**src/rtl/seg_pkg.sv**
```systemverilog
// Shared constants for the seven-segment scan reader: active-low glyph codes,
// segment bit positions and the capture FSM state encoding.
package seg_pkg;

    localparam int unsigned SEG_A  = 0;
    localparam int unsigned SEG_B  = 1;
    localparam int unsigned SEG_C  = 2;
    localparam int unsigned SEG_D  = 3;
    localparam int unsigned SEG_E  = 4;
    localparam int unsigned SEG_F  = 5;
    localparam int unsigned SEG_G  = 6;
    localparam int unsigned SEG_DP = 7;

    // seg[6:0] codes, active-low, dp excluded
    localparam logic [6:0] GLYPH_0     = 7'h40;
    localparam logic [6:0] GLYPH_1     = 7'h79;
    localparam logic [6:0] GLYPH_2     = 7'h24;
    localparam logic [6:0] GLYPH_3     = 7'h30;
    localparam logic [6:0] GLYPH_4     = 7'h19;
    localparam logic [6:0] GLYPH_5     = 7'h12;
    localparam logic [6:0] GLYPH_6     = 7'h02;
    localparam logic [6:0] GLYPH_7     = 7'h78;
    localparam logic [6:0] GLYPH_8     = 7'h00;
    localparam logic [6:0] GLYPH_9     = 7'h10;
    localparam logic [6:0] GLYPH_A     = 7'h08;
    localparam logic [6:0] GLYPH_B     = 7'h03;
    localparam logic [6:0] GLYPH_C     = 7'h46;
    localparam logic [6:0] GLYPH_D     = 7'h21;
    localparam logic [6:0] GLYPH_E     = 7'h06;
    localparam logic [6:0] GLYPH_F     = 7'h0E;
    localparam logic [6:0] GLYPH_BLANK = 7'h7F;

    typedef enum logic [1:0] {
        StWait,
        StSettle,
        StCaptured
    } seg_state_e;

endpackage

```
**src/rtl/seg_glyph_decode.sv**
```systemverilog
// Combinational glyph-to-nibble decoder. Hex letters A-F are legal only when
// SEG_DECODE_HEX_EN is defined; otherwise they decode as bad.
module seg_glyph_decode
    import seg_pkg::*;
(
    input  logic [6:0] i_seg,
    output logic [3:0] o_value,
    output logic       o_blank,
    output logic       o_bad
);

    always_comb begin
        o_value = 4'h0;
        o_blank = 1'b0;
        o_bad   = 1'b0;
        case (i_seg)
            GLYPH_0:     o_value = 4'h0;
            GLYPH_1:     o_value = 4'h1;
            GLYPH_2:     o_value = 4'h2;
            GLYPH_3:     o_value = 4'h3;
            GLYPH_4:     o_value = 4'h4;
            GLYPH_5:     o_value = 4'h5;
            GLYPH_6:     o_value = 4'h6;
            GLYPH_7:     o_value = 4'h7;
            GLYPH_8:     o_value = 4'h8;
            GLYPH_9:     o_value = 4'h9;
`ifdef SEG_DECODE_HEX_EN
            GLYPH_A:     o_value = 4'hA;
            GLYPH_B:     o_value = 4'hB;
            GLYPH_C:     o_value = 4'hC;
            GLYPH_D:     o_value = 4'hD;
            GLYPH_E:     o_value = 4'hE;
            GLYPH_F:     o_value = 4'hF;
`endif
            GLYPH_BLANK: o_blank = 1'b1;
            default:     o_bad   = 1'b1;
        endcase
    end

endmodule

```
**src/rtl/seven_seg_scan_reader.sv**
```systemverilog
// Receive side of a multiplexed 4-digit seven-segment display: synchronizes an/seg,
// captures each settled digit and emits complete frames. Option macro: SEG_DECODE_HEX_EN.
module seven_seg_scan_reader
    import seg_pkg::*;
#(
    parameter int unsigned SETTLE_CYCLES  = 4,
    parameter int unsigned TIMEOUT_CYCLES = 65536,
    parameter int unsigned CNT_W          = 17
) (
    input  logic        i_clk,
    input  logic        i_rst,
    input  logic [3:0]  i_an,
    input  logic [7:0]  i_seg,
    output logic [15:0] o_digits,
    output logic [3:0]  o_dp_out,
    output logic [3:0]  o_blank,
    output logic [3:0]  o_bad,
    output logic        o_frame_valid,
    output logic        o_multi_err,
    output logic        o_scan_stall
);

    localparam logic [CNT_W-1:0] SETTLE_LAST = CNT_W'(SETTLE_CYCLES - 1);
    localparam logic [CNT_W-1:0] TMO_MAX     = CNT_W'(TIMEOUT_CYCLES);
    localparam logic [CNT_W-1:0] CNT_ONE     = CNT_W'(1);
    localparam logic [CNT_W-1:0] CNT_SAT     = '1;

    logic [3:0]       r_an_s1, r_an_s2, r_an_prev;
    logic [7:0]       r_seg_s1, r_seg_s2, r_seg_prev;
    logic [CNT_W-1:0] r_stab, r_tmo;
    seg_state_e       r_state, w_state_next;
    logic             w_single, w_multi, w_changed, w_capture;
    logic [1:0]       w_idx;
    logic [3:0]       w_dec_val;
    logic             w_dec_blank, w_dec_bad;
    logic [15:0]      r_slot_val, r_digits;
    logic [3:0]       r_slot_dp, r_slot_blank, r_slot_bad;
    logic [3:0]       r_dp, r_blank, r_bad;
    logic [3:0]       r_seen, w_seen_next;
    logic             r_frame_valid, r_multi_err;

    seg_glyph_decode u_decode (
        .i_seg   (r_seg_s2[SEG_G:SEG_A]),
        .o_value (w_dec_val),
        .o_blank (w_dec_blank),
        .o_bad   (w_dec_bad)
    );

    always_comb begin
        w_single = 1'b1;
        w_idx    = 2'd0;
        case (r_an_s2)
            4'b1110: w_idx = 2'd0;
            4'b1101: w_idx = 2'd1;
            4'b1011: w_idx = 2'd2;
            4'b0111: w_idx = 2'd3;
            default: w_single = 1'b0;
        endcase
    end

    assign w_multi   = !w_single && (r_an_s2 != 4'hF);
    assign w_changed = {r_an_s2, r_seg_s2} != {r_an_prev, r_seg_prev};

    // Synchronizer and history flops reset to the idle pattern so a freshly
    // released reset never looks like several anodes driven low.
    always_ff @(posedge i_clk) begin
        if (!i_rst) begin
            r_an_s1    <= 4'hF;
            r_an_s2    <= 4'hF;
            r_an_prev  <= 4'hF;
            r_seg_s1   <= 8'hFF;
            r_seg_s2   <= 8'hFF;
            r_seg_prev <= 8'hFF;
            r_stab     <= '0;
        end else begin
            r_an_s1    <= i_an;
            r_an_s2    <= r_an_s1;
            r_an_prev  <= r_an_s2;
            r_seg_s1   <= i_seg;
            r_seg_s2   <= r_seg_s1;
            r_seg_prev <= r_seg_s2;
            if (w_changed) begin
                r_stab <= '0;
            end else if (r_stab != CNT_SAT) begin
                r_stab <= r_stab + CNT_ONE;
            end
        end
    end

    always_ff @(posedge i_clk) begin
        if (!i_rst) begin
            r_state <= StWait;
        end else begin
            r_state <= w_state_next;
        end
    end

    always_comb begin
        w_state_next = r_state;
        case (r_state)
            StWait: begin
                if (w_single) w_state_next = StSettle;
            end
            StSettle: begin
                if (!w_single)      w_state_next = StWait;
                else if (w_capture) w_state_next = StCaptured;
            end
            StCaptured: begin
                if (!w_single)      w_state_next = StWait;
                else if (w_changed) w_state_next = StSettle;
            end
            default: w_state_next = StWait;
        endcase
    end

    always_comb begin
        w_capture = (r_state == StSettle) && w_single && !w_changed && (r_stab == SETTLE_LAST);
    end

    // A full mask retires the frame; a capture on that same edge starts the next one.
    always_comb begin
        w_seen_next = (r_seen == 4'hF) ? 4'h0 : r_seen;
        if (w_capture) w_seen_next[w_idx] = 1'b1;
    end

    always_ff @(posedge i_clk) begin
        if (!i_rst) begin
            r_slot_val    <= '0;
            r_slot_dp     <= '0;
            r_slot_blank  <= '0;
            r_slot_bad    <= '0;
            r_seen        <= '0;
            r_digits      <= '0;
            r_dp          <= '0;
            r_blank       <= '0;
            r_bad         <= '0;
            r_frame_valid <= 1'b0;
            r_multi_err   <= 1'b0;
            r_tmo         <= '0;
        end else begin
            if (w_capture) begin
                r_slot_val[{w_idx, 2'b00} +: 4] <= w_dec_val;
                r_slot_dp[w_idx]                <= ~r_seg_s2[SEG_DP];
                r_slot_blank[w_idx]             <= w_dec_blank;
                r_slot_bad[w_idx]               <= w_dec_bad;
            end
            r_frame_valid <= (r_seen == 4'hF);
            if (r_seen == 4'hF) begin
                r_digits <= r_slot_val;
                r_dp     <= r_slot_dp;
                r_blank  <= r_slot_blank;
                r_bad    <= r_slot_bad;
            end
            r_seen <= w_seen_next;
            if (w_multi) r_multi_err <= 1'b1;
            if (w_capture) begin
                r_tmo <= '0;
            end else if (r_tmo != TMO_MAX) begin
                r_tmo <= r_tmo + CNT_ONE;
            end
        end
    end

    assign o_digits      = r_digits;
    assign o_dp_out      = r_dp;
    assign o_blank       = r_blank;
    assign o_bad         = r_bad;
    assign o_frame_valid = r_frame_valid;
    assign o_multi_err   = r_multi_err;
    assign o_scan_stall  = (r_tmo == TMO_MAX);

endmodule

```
**config.mk**
```make
export PLATFORM = asap7
export DESIGN_NAME = seven_seg_scan_reader
export DESIGN_NICKNAME = d
export VERILOG_FILES = /design/src/rtl/seg_pkg.sv /design/src/rtl/seg_glyph_decode.sv /design/src/rtl/seven_seg_scan_reader.sv
export SDC_FILE = /design/constraint.sdc
export NUM_CORES = 1
export LEC_CHECK = 0
export BUFFER_PORTS_ARGS = -buffer_cell BUFx3_ASAP7_75t_R
export CAP_MARGIN = 20
export CORE_MARGIN = 2
export CORE_UTILIZATION = 30
export CORNER = BC
export DETAILED_ROUTE_END_ITERATION = 16
export PLACE_DENSITY = 0.6
export SYNTH_ARGS = -nofsm -noshare
export SYNTH_HDL_FRONTEND = slang
export SYNTH_SLANG_ARGS = --single-unit
```
**constraint.sdc**
```tcl
# times in ps, capacitances in fF
create_clock -name i_clk -period 260 [get_ports i_clk]
set_input_delay 52 -clock i_clk [delete_from_list [all_inputs] [get_ports i_clk]]
set_output_delay 52 -clock i_clk [all_outputs]
set_load 2 [all_outputs]
```
After elaboration in Yosys (flattened, before gate mapping)
Index checks and enable logic that the tools add are counted.
{"block": "totals", "out_inout_bits": 31, "elab_cells": 89, "memories": 0, "input_bits": 14, "regBits": 134, "rom_bits": 0, "ramBits": 0, "latch_bits": 0}
{"block": "classes", "shift": 2, "reduce_logical": 14, "n_mux": 19, "div_mod_pow": 0, "addsub": 3, "eq_ne": 26, "magnitude_cmp": 2, "bitwise": 3, "multipliers": 0}
{"cell": "case mux 4 bit (9 select lines)", "count": 1}
{"cell": "adder 17 x 1 -> 17 bit (second input constant)", "count": 2}
{"cell": "!= test 17 bit (second input constant)", "count": 2}
{"cell": "equality test 7 bit (second input constant)", "count": 4}
{"cell": "equality test 7 x 5 -> 1 bit (second input constant)", "count": 3}
{"cell": "equality test 17 bit (second input constant)", "count": 1}
{"cell": "equality test 17 x 2 -> 1 bit (second input constant)", "count": 1}
{"cell": "bitwise mux 16 bit", "count": 1}
{"cell": "equality test 4 bit (second input constant)", "count": 4}
{"cell": "variable shift 4 x 6 -> 16 bit (first input constant)", "count": 1}
{"cell": "variable part select 4 x 6 -> 16 bit", "count": 1}
{"cell": "equality test 7 x 6 -> 1 bit (second input constant)", "count": 2}
{"cell": "bitwise mux 4 bit", "count": 3}
{"cell": "!= test 12 bit", "count": 1}
{"cell": "case mux 2 bit (3 select lines)", "count": 2}
{"cell": "OR reduction 11 bit", "count": 1}
{"cell": "2-to-1 mux 2 bit", "count": 5}
{"cell": "2-to-1 mux 4 bit", "count": 2}
{"cell": "equality test 7 x 2 -> 1 bit (second input constant)", "count": 1}
{"cell": "zero test 7 bit", "count": 1}
{"cell": "!= test 3 bit (second input constant)", "count": 2}
{"cell": "negator 4 -> 6 bit", "count": 1}
{"cell": "logical AND 1 bit", "count": 5}
{"cell": "equality test 4 x 3 -> 1 bit (second input constant)", "count": 1}
{"cell": "15 further kinds", "count": 21}

Logic depth before layout (Yosys ltp)
Gate-level depths: netlist of run 1.
{"block": "logic_depth", "ltp_word": 9, "depth_mapped": 8, "mapped_depth_nobuf": 5}

By module
Synthesis of run 1 repeated with hierarchy kept, for this count alone.
{"block": "unflattened", "hier_cells": 635, "area_unflattened_um2": 85.847}
{"mod": "seven_seg_scan_reader", "seq_area_each_um2": 39.074, "cells_each": 597, "n_inst": 1, "area_each_um2": 82.187}
{"mod": "seg_glyph_decode", "seq_area_each_um2": 0.000, "cells_each": 38, "n_inst": 1, "area_each_um2": 3.660}

Worst setup path before layout of run 1
Ideal clock, no wire load.
{"block": "synth_path", "path_kind": "reg2reg", "startpoint": "reg r_tmo[0]", "endpoint": "reg r_tmo[15]", "synth_period_minus_slack_ps": 220.1, "t_arrival_ps": 204.7, "stages_incl_launch_ff": 6, "path_slack_ps": 39.9, "path_cell_list": "DFFHQNx1 > OR5x2 > OR4x2 > OR5x1 > NAND2x1 > AND4x2"}
{"block": "synth_via", "elab_chain_cells": 1, "word_cells_on_any_way": 2, "cone_classes": "add/sub (1); eq/ne (1)"}
{"element": "from (decl)", "line_no": "seven_seg_scan_reader.sv:30", "rtl": "logic [CNT_W-1:0] r_stab, r_tmo;"}
{"element": "from (signal assigned)", "line_no": "seven_seg_scan_reader.sv:159", "rtl": "r_tmo <= r_tmo + CNT_ONE;"}
{"element": "adder 17 x 1 -> 17 bit or != test 17 bit (tied branches)", "line_no": "seven_seg_scan_reader.sv:159, seven_seg_scan_reader.sv:158"}
Several ways; a longest one is shown, not always the timed one.
A chain may end at the register's enable or synchronous reset.

Final worst setup path of run 1
{"block": "layout_path", "startpoint": "reg r_tmo[9]", "endpoint": "out o_scan_stall"}
{"block": "layout_via", "elab_chain_cells": 1}
{"element": "equality test 17 bit", "line_no": "seven_seg_scan_reader.sv:170", "rtl": "assign o_scan_stall = (r_tmo == TMO_MAX);"}
{"element": "to (decl)", "line_no": "seven_seg_scan_reader.sv:20", "rtl": "output logic o_scan_stall"}
Every way passes these cells.

==> impl_metrics.env, run 1 <==
export IMPL_status="completed"
export IMPL_critPathKind="reg2out"
export IMPL_die_w_microns=20.7
export IMPL_cts_tree="done"
export IMPL_max_stage_delay_ps=46
export IMPL_final_area_sq_um=96.2
export IMPL_seq_area_sq_um=39.1
export IMPL_synth_seq_area_share_pct=46.6
export IMPL_crit_arrival_ps=196
export IMPL_numCtsBuffers=17
export IMPL_rsz0062_at_grt="false"
export IMPL_root_buffer="BUFx4"
export IMPL_synthTopCellsByArea="DFFHQNx1, OA211x2, NAND2x1, INVx1, XOR2x2"
export IMPL_num_vias=5121
export IMPL_start_kind="flop"
export IMPL_htree_levels=4
export IMPL_nets=679
export IMPL_p_total_uw=1770
export IMPL_grt_max_degree=40
export IMPL_clockBufferDepth=2
export IMPL_path_cells="AND4x1, AND5x1, NAND3x1, INVx1, BUFx3"
export IMPL_synth_async_reset_ratio_pct=0
export IMPL_fill_cells=1233
export IMPL_n_antenna_cell=0
export IMPL_initial_core_util_pct=30.6
export IMPL_vias_per_cell=6.40
export IMPL_timing_critical_path_required_ps=208
export IMPL_dp_hpwl_microns=962
export IMPL_wl_m3_microns=611
export IMPL_setup_viol=0
export IMPL_die_h_microns=20.7
export IMPL_hold_viol_final=0
export IMPL_cp_max_fo=4
export IMPL_multi_input_area_sq_um=37.5
export IMPL_grt_pass1_vias=4610
export IMPL_cp_slowest_cell="DFFHQNx1"
export IMPL_ant_nets=0
export IMPL_dr_wl_m4_microns=82
export IMPL_core_area_sq_um=274
export IMPL_syn_num_nets=624
export IMPL_gr_total_overflow=0
export IMPL_wl_m2_microns=656
export IMPL_wl_microns=1390
export IMPL_yosysTopAreaCell="DFFHQNx1"
export IMPL_synth_area_sq_um=83.8
export IMPL_drv_cap=0
export IMPL_ys_types=36
export IMPL_gp_congestion=0.541
export IMPL_ys_warnings_count=1
export IMPL_port_buffers=44
export IMPL_dr_first_iter_drc_count=131
export IMPL_end_kind="output pin"
export IMPL_globalRouteTotalUtil_pct=3.94
export IMPL_placedInstanceArea_sq_um=89.5
export IMPL_rows=61
export IMPL_drt_pass1_iterations=4
export IMPL_avgSynthCellArea_sq_um=0.137
export IMPL_cts_num_sinks=134
export IMPL_clock_latency_ps=61
export IMPL_slew_headroom_pct=73.9
export IMPL_final_max_slew_viol_count=0
export IMPL_setup_tns_ps=0
export IMPL_dieArea_sq_um=429
export IMPL_boundaryPins=45
export IMPL_netlist_top_cells_count="DFFHQNx1, INVx1, NAND2x1"
export IMPL_ys_ff_latch=134
export IMPL_finalCriticalPeriod_ps=248
export IMPL_fin_crit_sh_pct=95.5
export IMPL_tightest_slew_ps=83.4
export IMPL_drive_above_1_share_pct=39.2
export IMPL_yosysMostFrequentCell="DFFHQNx1"
export IMPL_drc=0
export IMPL_fin_skew_ps=3.66
export IMPL_dominantRegCellSynth="DFFHQNx1"
export IMPL_clk_pin_slew_ps=11
export IMPL_grt_pass1_wl_microns=2260
export IMPL_p_per_area_nw_per_um2=18400
export IMPL_hp_class="in2reg"
export IMPL_leakage_uw=0.0655
export IMPL_synthCells=610
export IMPL_ir_worst_vdd_uv=6880
export IMPL_netlist_area_leader_share_pct=46.6
export IMPL_clock_fmax_mhz=4030
export IMPL_area_delta_synth_final_pct=14.8
export IMPL_wl_per_cell_microns=1.73
cells in the final DEF, fill, tap and decap left out, types with 16 or more instances in the layout:
master	count
DFFHQNx1	132
INVx1	83
BUFx3	68
NAND2x1	66
OA211x2	59
AO21x1	24
OR4x1	21
OR3x1	20
OR2x2	20
XOR2x2	19
OAI21x1	17
BUFx10	16
sequential cells by signal, indices dropped and copies added (netlist names):
signal         cells
r_an_s2            4
r_seg_s1           8
r_seg_prev         8
o_dp_out           4
r_seg_s2           8
r_an_prev          4
r_slot_blank       4
r_slot_bad         4
o_frame_valid      1
r_seen             4
o_digits          16
o_bad              4
o_blank            4
r_slot_val        16
o_multi_err        1
r_slot_dp          4
r_tmo             17
r_state            2
r_an_s1            4
r_stab            17
critical path: cells and delay by family (launching register included):
kind                   cells  cell delay [ps]
and+or+nand+nor            3               68
DFF                        1               46
buffers and inverters      2               21
final timing paths:
check / from / end / slack (ps) / depth (start not counted)
hold / removal: i_an[1] / r_an_s1[1]$_SDFF_PN1_ / 4 / 2
setup / recovery: r_tmo[9]$_SDFFE_PP0P_ / o_scan_stall / 12 / 5
hold reg to reg: r_seg_s1[1]$_SDFF_PN1_ / r_seg_s2[1]$_SDFF_PN1_ / 28 / 1
setup reg to reg: r_stab[0]$_SDFFE_PP0P_ / r_stab[15]$_SDFFE_PP0P_ / 33 / 5
metal layers:
metal | global-route usage, % | part of all wire [%]
M7 | 0 | 0
M6 | 0 | 0
M5 | 1.24 | 2.6
M4 | 1.39 | 5.9
M3 | 6.86 | 44
M2 | 9.92 | 47
final cells by class:
class	instances	area share, %
clock buffers	25	5.29
clock inverters	7	0.637
inverters	83	3.77
multi-input cells	352	38.9
flip-flops and latches	134	40.6
well taps	122	3.70
repair buffers	77	7.02
timing repair:
action | 4_1_cts | 5_1_grt
resized for setup | 1 | 1
hold endpoints to repair | 0 | 7
setup buffers | 0 | 5
gates cloned | 0 | 0
hold buffers | 0 | 7
setup endpoints to repair | 1 | 1
power breakdown:
group / internal, uW / total (uW) / switching, uW
combinational: 39.4 / 83.2 / 43.7
clock: 560 / 892 / 331
sequential: 788 / 797 / 8.00
cells by family after synthesis:
kind of cell | Yosys count | synth area share [%]
AOI/OAI and AO/OA | 117 | 15.8
xor gates and xnor gates | 23 | 4.40
adders and majority gates | 1 | 0.157
buffers and inverters | 124 | 8.65
DFF | 134 | 46.6
and+or+nand+nor | 211 | 24.3
per-stage QoR:
step | hold WS (ps) | cells | setup slack, ps | utilization [%]
detailed placement | 30.6 | 756 | 28.6 | 32.7
global placement | 30.5 | 756 | 31.2 | 32.7
finish | 3.52 | 800 | 11.7 | 35.1
floorplan | 30.4 | 610 | 39.9 | -
global route | 0.0588 | 800 | 1.86 | 35.1
CTS | 0.905 | 788 | 2.51 | 34.8
Note: power is estimated with default switching activity, not from simulation.
==> run 2: changes to the inputs <==
--- a/config.mk
+++ b/config.mk
@@ -7,11 +7,14 @@
 export LEC_CHECK = 0
 export BUFFER_PORTS_ARGS = -buffer_cell BUFx3_ASAP7_75t_R
 export CAP_MARGIN = 20
+export CELL_PAD_IN_SITES_DETAIL_PLACEMENT = 1
+export CELL_PAD_IN_SITES_GLOBAL_PLACEMENT = 2
 export CORE_MARGIN = 2
 export CORE_UTILIZATION = 30
 export CORNER = BC
 export DETAILED_ROUTE_END_ITERATION = 16
-export PLACE_DENSITY = 0.6
+export PLACE_DENSITY = 0.75
+export REMOVE_ABC_BUFFERS = 1
 export SYNTH_ARGS = -nofsm -noshare
 export SYNTH_HDL_FRONTEND = slang
 export SYNTH_SLANG_ARGS = --single-unit
==> impl_metrics.env, run 2 (synthesis gave the netlist of run 1 again) <==
export IMPL_setup_viol=0
export IMPL_r2r_slack_ps=20
export IMPL_leakage_uw=0.0666
export IMPL_p_per_area_nw_per_um2=19100
export IMPL_dr_wl_m4_microns=70
export IMPL_wl_m3_microns=757
export IMPL_cp_buffers_inverters=2
export IMPL_clockBufferDepth=2
export IMPL_wl_m2_microns=680
export IMPL_core_area_sq_um=274
export IMPL_hold_start="i_seg[0]"
export IMPL_fin_skew_ps=4.48
export IMPL_drive_above_1_share_pct=39.9
export IMPL_clk_pin_slew_ps=12
export IMPL_gr_total_overflow=0
export IMPL_n_antenna_cell=0
export IMPL_final_max_slew_viol_count=0
export IMPL_dp_hpwl_microns=1110
export IMPL_hold_end="r_seg_s1[0]$_SDFF_PN1_"
export IMPL_drc=0
export IMPL_final_common_cell="DFFHQNx1"
export IMPL_wl_per_cell_microns=1.92
export IMPL_area_delta_synth_final_pct=16.1
export IMPL_rsz0062_at_grt="false"
export IMPL_critPathKind="reg2out"
export IMPL_nets=685
export IMPL_tightest_slew_ps=88.1
export IMPL_dp_cells=759
export IMPL_htree_levels=4
export IMPL_final_area_sq_um=97.3
export IMPL_reg2reg_to="r_stab[1]$_SDFFE_PP0P_"
export IMPL_hold_path_depth=3
export IMPL_port_buffers=44
export IMPL_boundaryPins=45
export IMPL_dieArea_sq_um=429
export IMPL_layout_common_cells="DFFHQNx1, INVx1, BUFx3"
export IMPL_hp_class="in2reg"
export IMPL_rows=61
export IMPL_vias_per_cell=6.62
export IMPL_numCtsBuffers=17
export IMPL_cp_slowest_cell="DFFHQNx1"
export IMPL_finalCriticalPeriod_ps=249
export IMPL_place_ws_ps=21.4
export IMPL_path_cells="AND4x2, AND3x1, NAND3x1, INVx1, BUFx3"
export IMPL_fin_crit_sh_pct=95.6
export IMPL_drt_pass1_iterations=4
export IMPL_initial_core_util_pct=30.6
export IMPL_wl_microns=1550
export IMPL_placedInstanceArea_sq_um=89.9
export IMPL_num_vias=5338
export IMPL_crit_family="simple AND/OR/NAND/NOR gates"
export IMPL_clock_latency_ps=63
export IMPL_globalRouteTotalUtil_pct=4.38
export IMPL_fin_cells=806
export IMPL_r2r_start="r_stab[0]$_SDFFE_PP0P_"
export IMPL_top_regs="r_stab (17), r_tmo (17)"
export IMPL_cp_max_fo=6
export IMPL_cts_tree="done"
export IMPL_die_h_microns=20.7
export IMPL_finish_utilization_pct=35.5
export IMPL_status="completed"
export IMPL_start_kind="flop"
export IMPL_die_w_microns=20.7
export IMPL_crit_arrival_ps=197
export IMPL_end_kind="output pin"
export IMPL_grt_max_degree=39
export IMPL_grt_pass1_wl_microns=2480
export IMPL_timing_critical_path_required_ps=208
export IMPL_gp_congestion=0.543
export IMPL_root_buffer="BUFx4"
export IMPL_slew_headroom_pct=72.5
export IMPL_p_total_uw=1860
export IMPL_max_stage_delay_ps=53
export IMPL_dr_first_iter_drc_count=138
export IMPL_grt_pass1_vias=5101
export IMPL_drv_cap=0
export IMPL_fin_ws_ps=11.4
export IMPL_r2r_cells=6
export IMPL_ant_nets=0
export IMPL_crit_start="r_tmo[7]$_SDFFE_PP0P_"
export IMPL_cts_num_sinks=134
export IMPL_ir_worst_vdd_uv=7420
export IMPL_clock_fmax_mhz=4020
export IMPL_hold_viol_final=0
-- run 2: cell types whose count changed in the layout (fill, tap and decap cells not counted) --
| cell | change |
|---|---|
| BUFx24 | +2 |
| OR4x1 | -1 |
| OR4x2 | +1 |
| BUFx4f | -3 |
| BUFx2 | +7 |
| INVx5 | -1 |
| BUFx6f | +1 |
-- run 2: area by class of cell --
type | count | area, sq um
well taps | 122 | 3.56
inverters | 83 | 3.63
clock buffers | 26 | 5.76
flip-flops and latches | 134 | 39.1
fillers | 1510 | 177
clock inverters | 6 | 0.510
multi-input cells | 352 | 37.5
repair buffers | 83 | 7.26
-- run 2: worst max-delay path by stage --
stage	endpoint	slack (ps)	depth (start not counted)
global route	o_scan_stall	2	5
global placement	r_stab[1]$_SDFFE_PP0P_	26	5
CTS	o_scan_stall	3	5
finish	o_scan_stall	11	5
detailed placement	r_stab[1]$_SDFFE_PP0P_	21	5
floorplan	r_tmo[0]$_SDFFE_PP0P_	-29	5
-- run 2: tightest hold or removal path, stage by stage --
cell and delay [ps]:
BUFx2 10, BUFx3 11, OR2x2 15
-- run 2: metrics by stage --
step / setup TNS [ps] / hold slack, ps
3_3_place_gp: 0 / 30.4
6_report: 0 / 13.3
5_1_grt: 0 / 11.3
4_1_cts: 0 / 0.0504
3_5_place_dp: 0 / 30.8
2_1_floorplan: -1327 / 30.2
-- run 2: report_power, final --
| group | switching [uW] | internal (uW) |
|---|---|---|
| Clock | 334 | 643 |
| Combinational | 44.4 | 41.4 |
| Sequential | 8.33 | 789 |
| Total | 387 | 1470 |
-- run 2: repair_timing --
action,CTS,global route
setup endpoints to repair,1,1
hold buffers,0,12
setup buffers,0,3
gates resized for setup,1,1
endpoints found under the hold margin,0,12
-- run 2: layer usage --
layer / GRT usage (%) / up-vias / share of wire [%]
M4: 1.35 / 38 / 4.5
M1: - / 2195 / -
M2: 9.91 / 2941 / 44
M7: 0 / - / 0
M5: 1.58 / 0 / 2.5
M6: 0 / 0 / 0
M3: 8.56 / 164 / 49
==> run 3: changes to the inputs <==
--- a/config.mk
+++ b/config.mk
@@ -9,11 +9,12 @@
 export CAP_MARGIN = 20
 export CELL_PAD_IN_SITES_DETAIL_PLACEMENT = 1
 export CELL_PAD_IN_SITES_GLOBAL_PLACEMENT = 2
-export CORE_MARGIN = 2
+export CORE_MARGIN = 1.5
 export CORE_UTILIZATION = 30
 export CORNER = BC
 export DETAILED_ROUTE_END_ITERATION = 16
 export PLACE_DENSITY = 0.75
+export RECOVER_POWER = 50
 export REMOVE_ABC_BUFFERS = 1
 export SYNTH_ARGS = -nofsm -noshare
 export SYNTH_HDL_FRONTEND = slang
==> impl_metrics.env, run 3 (synthesis gave the netlist of run 1 again) <==
export IMPL_wl_per_cell_microns=1.86
export IMPL_r2r_start="r_stab[1]$_SDFFE_PP0P_"
export IMPL_htree_levels=4
export IMPL_wl_m3_microns=724
export IMPL_area_delta_synth_final_pct=15.0
export IMPL_leakage_uw=0.0650
export IMPL_dieArea_sq_um=388
export IMPL_r2r_cells=5
export IMPL_die_h_microns=19.7
export IMPL_n_antenna_cell=0
export IMPL_top_regs="r_stab (17), r_tmo (17)"
export IMPL_num_vias=5225
export IMPL_reg2reg_to="r_stab[9]$_SDFFE_PP0P_"
export IMPL_rows=61
export IMPL_globalRouteTotalUtil_pct=4.76
export IMPL_critPathKind="reg2out"
export IMPL_p_per_area_nw_per_um2=18900
export IMPL_timing_critical_path_required_ps=208
export IMPL_clk_pin_slew_ps=11
export IMPL_numCtsBuffers=17
export IMPL_tightest_slew_ps=109
export IMPL_end_kind="output pin"
export IMPL_grt_pass1_vias=4991
export IMPL_final_max_slew_viol_count=0
export IMPL_final_common_cell="DFFHQNx1"
export IMPL_p_total_uw=1820
export IMPL_core_area_sq_um=275
export IMPL_drive_above_1_share_pct=39.3
export IMPL_drv_cap=0
export IMPL_cp_max_fo=6
export IMPL_ir_worst_vdd_uv=8230
export IMPL_ant_nets=0
export IMPL_hp_class="in2reg"
export IMPL_status="completed"
export IMPL_rsz0062_at_grt="false"
export IMPL_drt_pass1_iterations=6
export IMPL_cp_slowest_cell="DFFHQNx2"
export IMPL_grt_pass1_wl_microns=2430
export IMPL_clockBufferDepth=2
export IMPL_port_buffers=44
export IMPL_dr_first_iter_drc_count=109
export IMPL_vias_per_cell=6.52
export IMPL_path_cells="AND4x1, AND5x1, NAND3x1, INVx1, BUFx3"
export IMPL_cts_num_sinks=134
export IMPL_start_kind="flop"
export IMPL_crit_start="r_tmo[12]$_SDFFE_PP0P_"
export IMPL_setup_tns_ps=0
export IMPL_boundaryPins=45
export IMPL_fin_skew_ps=3.28
export IMPL_power_switching_uw=366
export IMPL_cp_endpoint="o_scan_stall"
export IMPL_clock_fmax_mhz=3980
export IMPL_wl_microns=1490
export IMPL_initial_core_util_pct=30.5
export IMPL_finalCriticalPeriod_ps=251
export IMPL_clock_latency_ps=62
export IMPL_power_frac_clock_pct=51.3
export IMPL_maxUsedRoutingLayer="M5"
export IMPL_grt_max_degree=63
export IMPL_pwr_share_seq_pct=43.9
export IMPL_finish_utilization_pct=35.0
export IMPL_dr_wl_m4_microns=81
export IMPL_slew_headroom_pct=65.9
export IMPL_crit_arrival_ps=199
export IMPL_fin_crit_sh_pct=96.5
export IMPL_combPwrFrac_pct=4.8
export IMPL_gr_total_overflow=0
export IMPL_cts_tree="done"
export IMPL_max_stage_delay_ps=49
export IMPL_hold_viol_final=0
export IMPL_wl_m2_microns=648
export IMPL_switching_share_pct=20.2
export IMPL_nets=683
export IMPL_drc=0
export IMPL_layout_common_cells="DFFHQNx1, INVx1, NAND2x1"
export IMPL_dp_hpwl_microns=1080
export IMPL_root_buffer="BUFx4"
export IMPL_p_int_uw=1450
export IMPL_setup_viol=0
export IMPL_r2r_slack_ps=27
export IMPL_die_w_microns=19.7
export IMPL_gp_congestion=0.540
-- run 3: cell count changes in the layout (fill, tap and decap cells not counted), sizes merged --
cell  before  now
BUF      109  107
INV       89   86
-- run 3: what timing repair did --
item	CTS	global route
pin swaps	0	0
endpoints found under the hold margin	0	12
hold buffers	0	12
setup buffers	0	1
gates resized for setup	1	1
endpoints found under the setup margin	1	1
-- run 3: routing by layer --
metal | global-route usage [%] | vias up
M7 | 0 | -
M5 | 1.40 | 0
M6 | 0 | 0
M3 | 9.35 | 153
M4 | 1.70 | 35
M2 | 10.8 | 2849
M1 | - | 2188
-- run 3: worst max-delay path, delay by kind of cell, from the launching register on --
kind | cells | cell delay, ps
buf+inv | 2 | 21
flops | 1 | 49
simple gates | 3 | 66
-- run 3: power groups by stage --
stage / clock, uW / combinational, uW / sequential [uW]
finish: 932 / 87.2 / 796
global route: 971 / 91.3 / 796
CTS: 945 / 84.2 / 797
detailed placement: 0 / 83.9 / 820
global placement: 0 / 82.8 / 820
floorplan: 0 / 47.6 / 824
-- run 3: worst min path at each step --
stage / slack, ps / depth (start not counted) / startpoint / end
after global routing: 10 / 3 / i_an[3] / r_an_s1[3]$_SDFF_PN1_
after CTS: 0.9 / 2 / i_an[3] / r_an_s1[3]$_SDFF_PN1_
after detailed placement: 31 / 1 / r_seg_s1[6]$_SDFF_PN1_ / r_seg_s2[6]$_SDFF_PN1_
after floorplan: 30 / 1 / r_an_s1[0]$_SDFF_PN1_ / r_an_s2[0]$_SDFF_PN1_
final: 15 / 3 / i_seg[5] / r_seg_s1[5]$_SDFF_PN1_
after global placement: 31 / 1 / r_seg_s1[3]$_SDFF_PN1_ / r_seg_s2[3]$_SDFF_PN1_
-- run 3: final cells by class --
| cell class | instances | area, sq um |
|---|---|---|
| fill | 1509 | 179 |
| sequential | 134 | 39.1 |
| multi-input combinational | 352 | 37.5 |
| timing repair buffer | 81 | 6.68 |
| clock buffer | 26 | 5.64 |
| inverter | 83 | 3.63 |
| tap | 122 | 3.56 |
| clock inverter | 3 | 0.248 |
-- run 3: stage by stage --
step	hold WS [ps]	area [sq um]	setup slack (ps)	std cells
after floorplan	30.2	80.2	-28.9	569
after global placement	30.5	89.9	28.6	759
after detailed placement	30.8	89.9	25.8	759
after CTS	0.909	95.8	3.32	788
after global routing	10.5	96.3	1.23	801
final	15.2	96.3	9.00	801
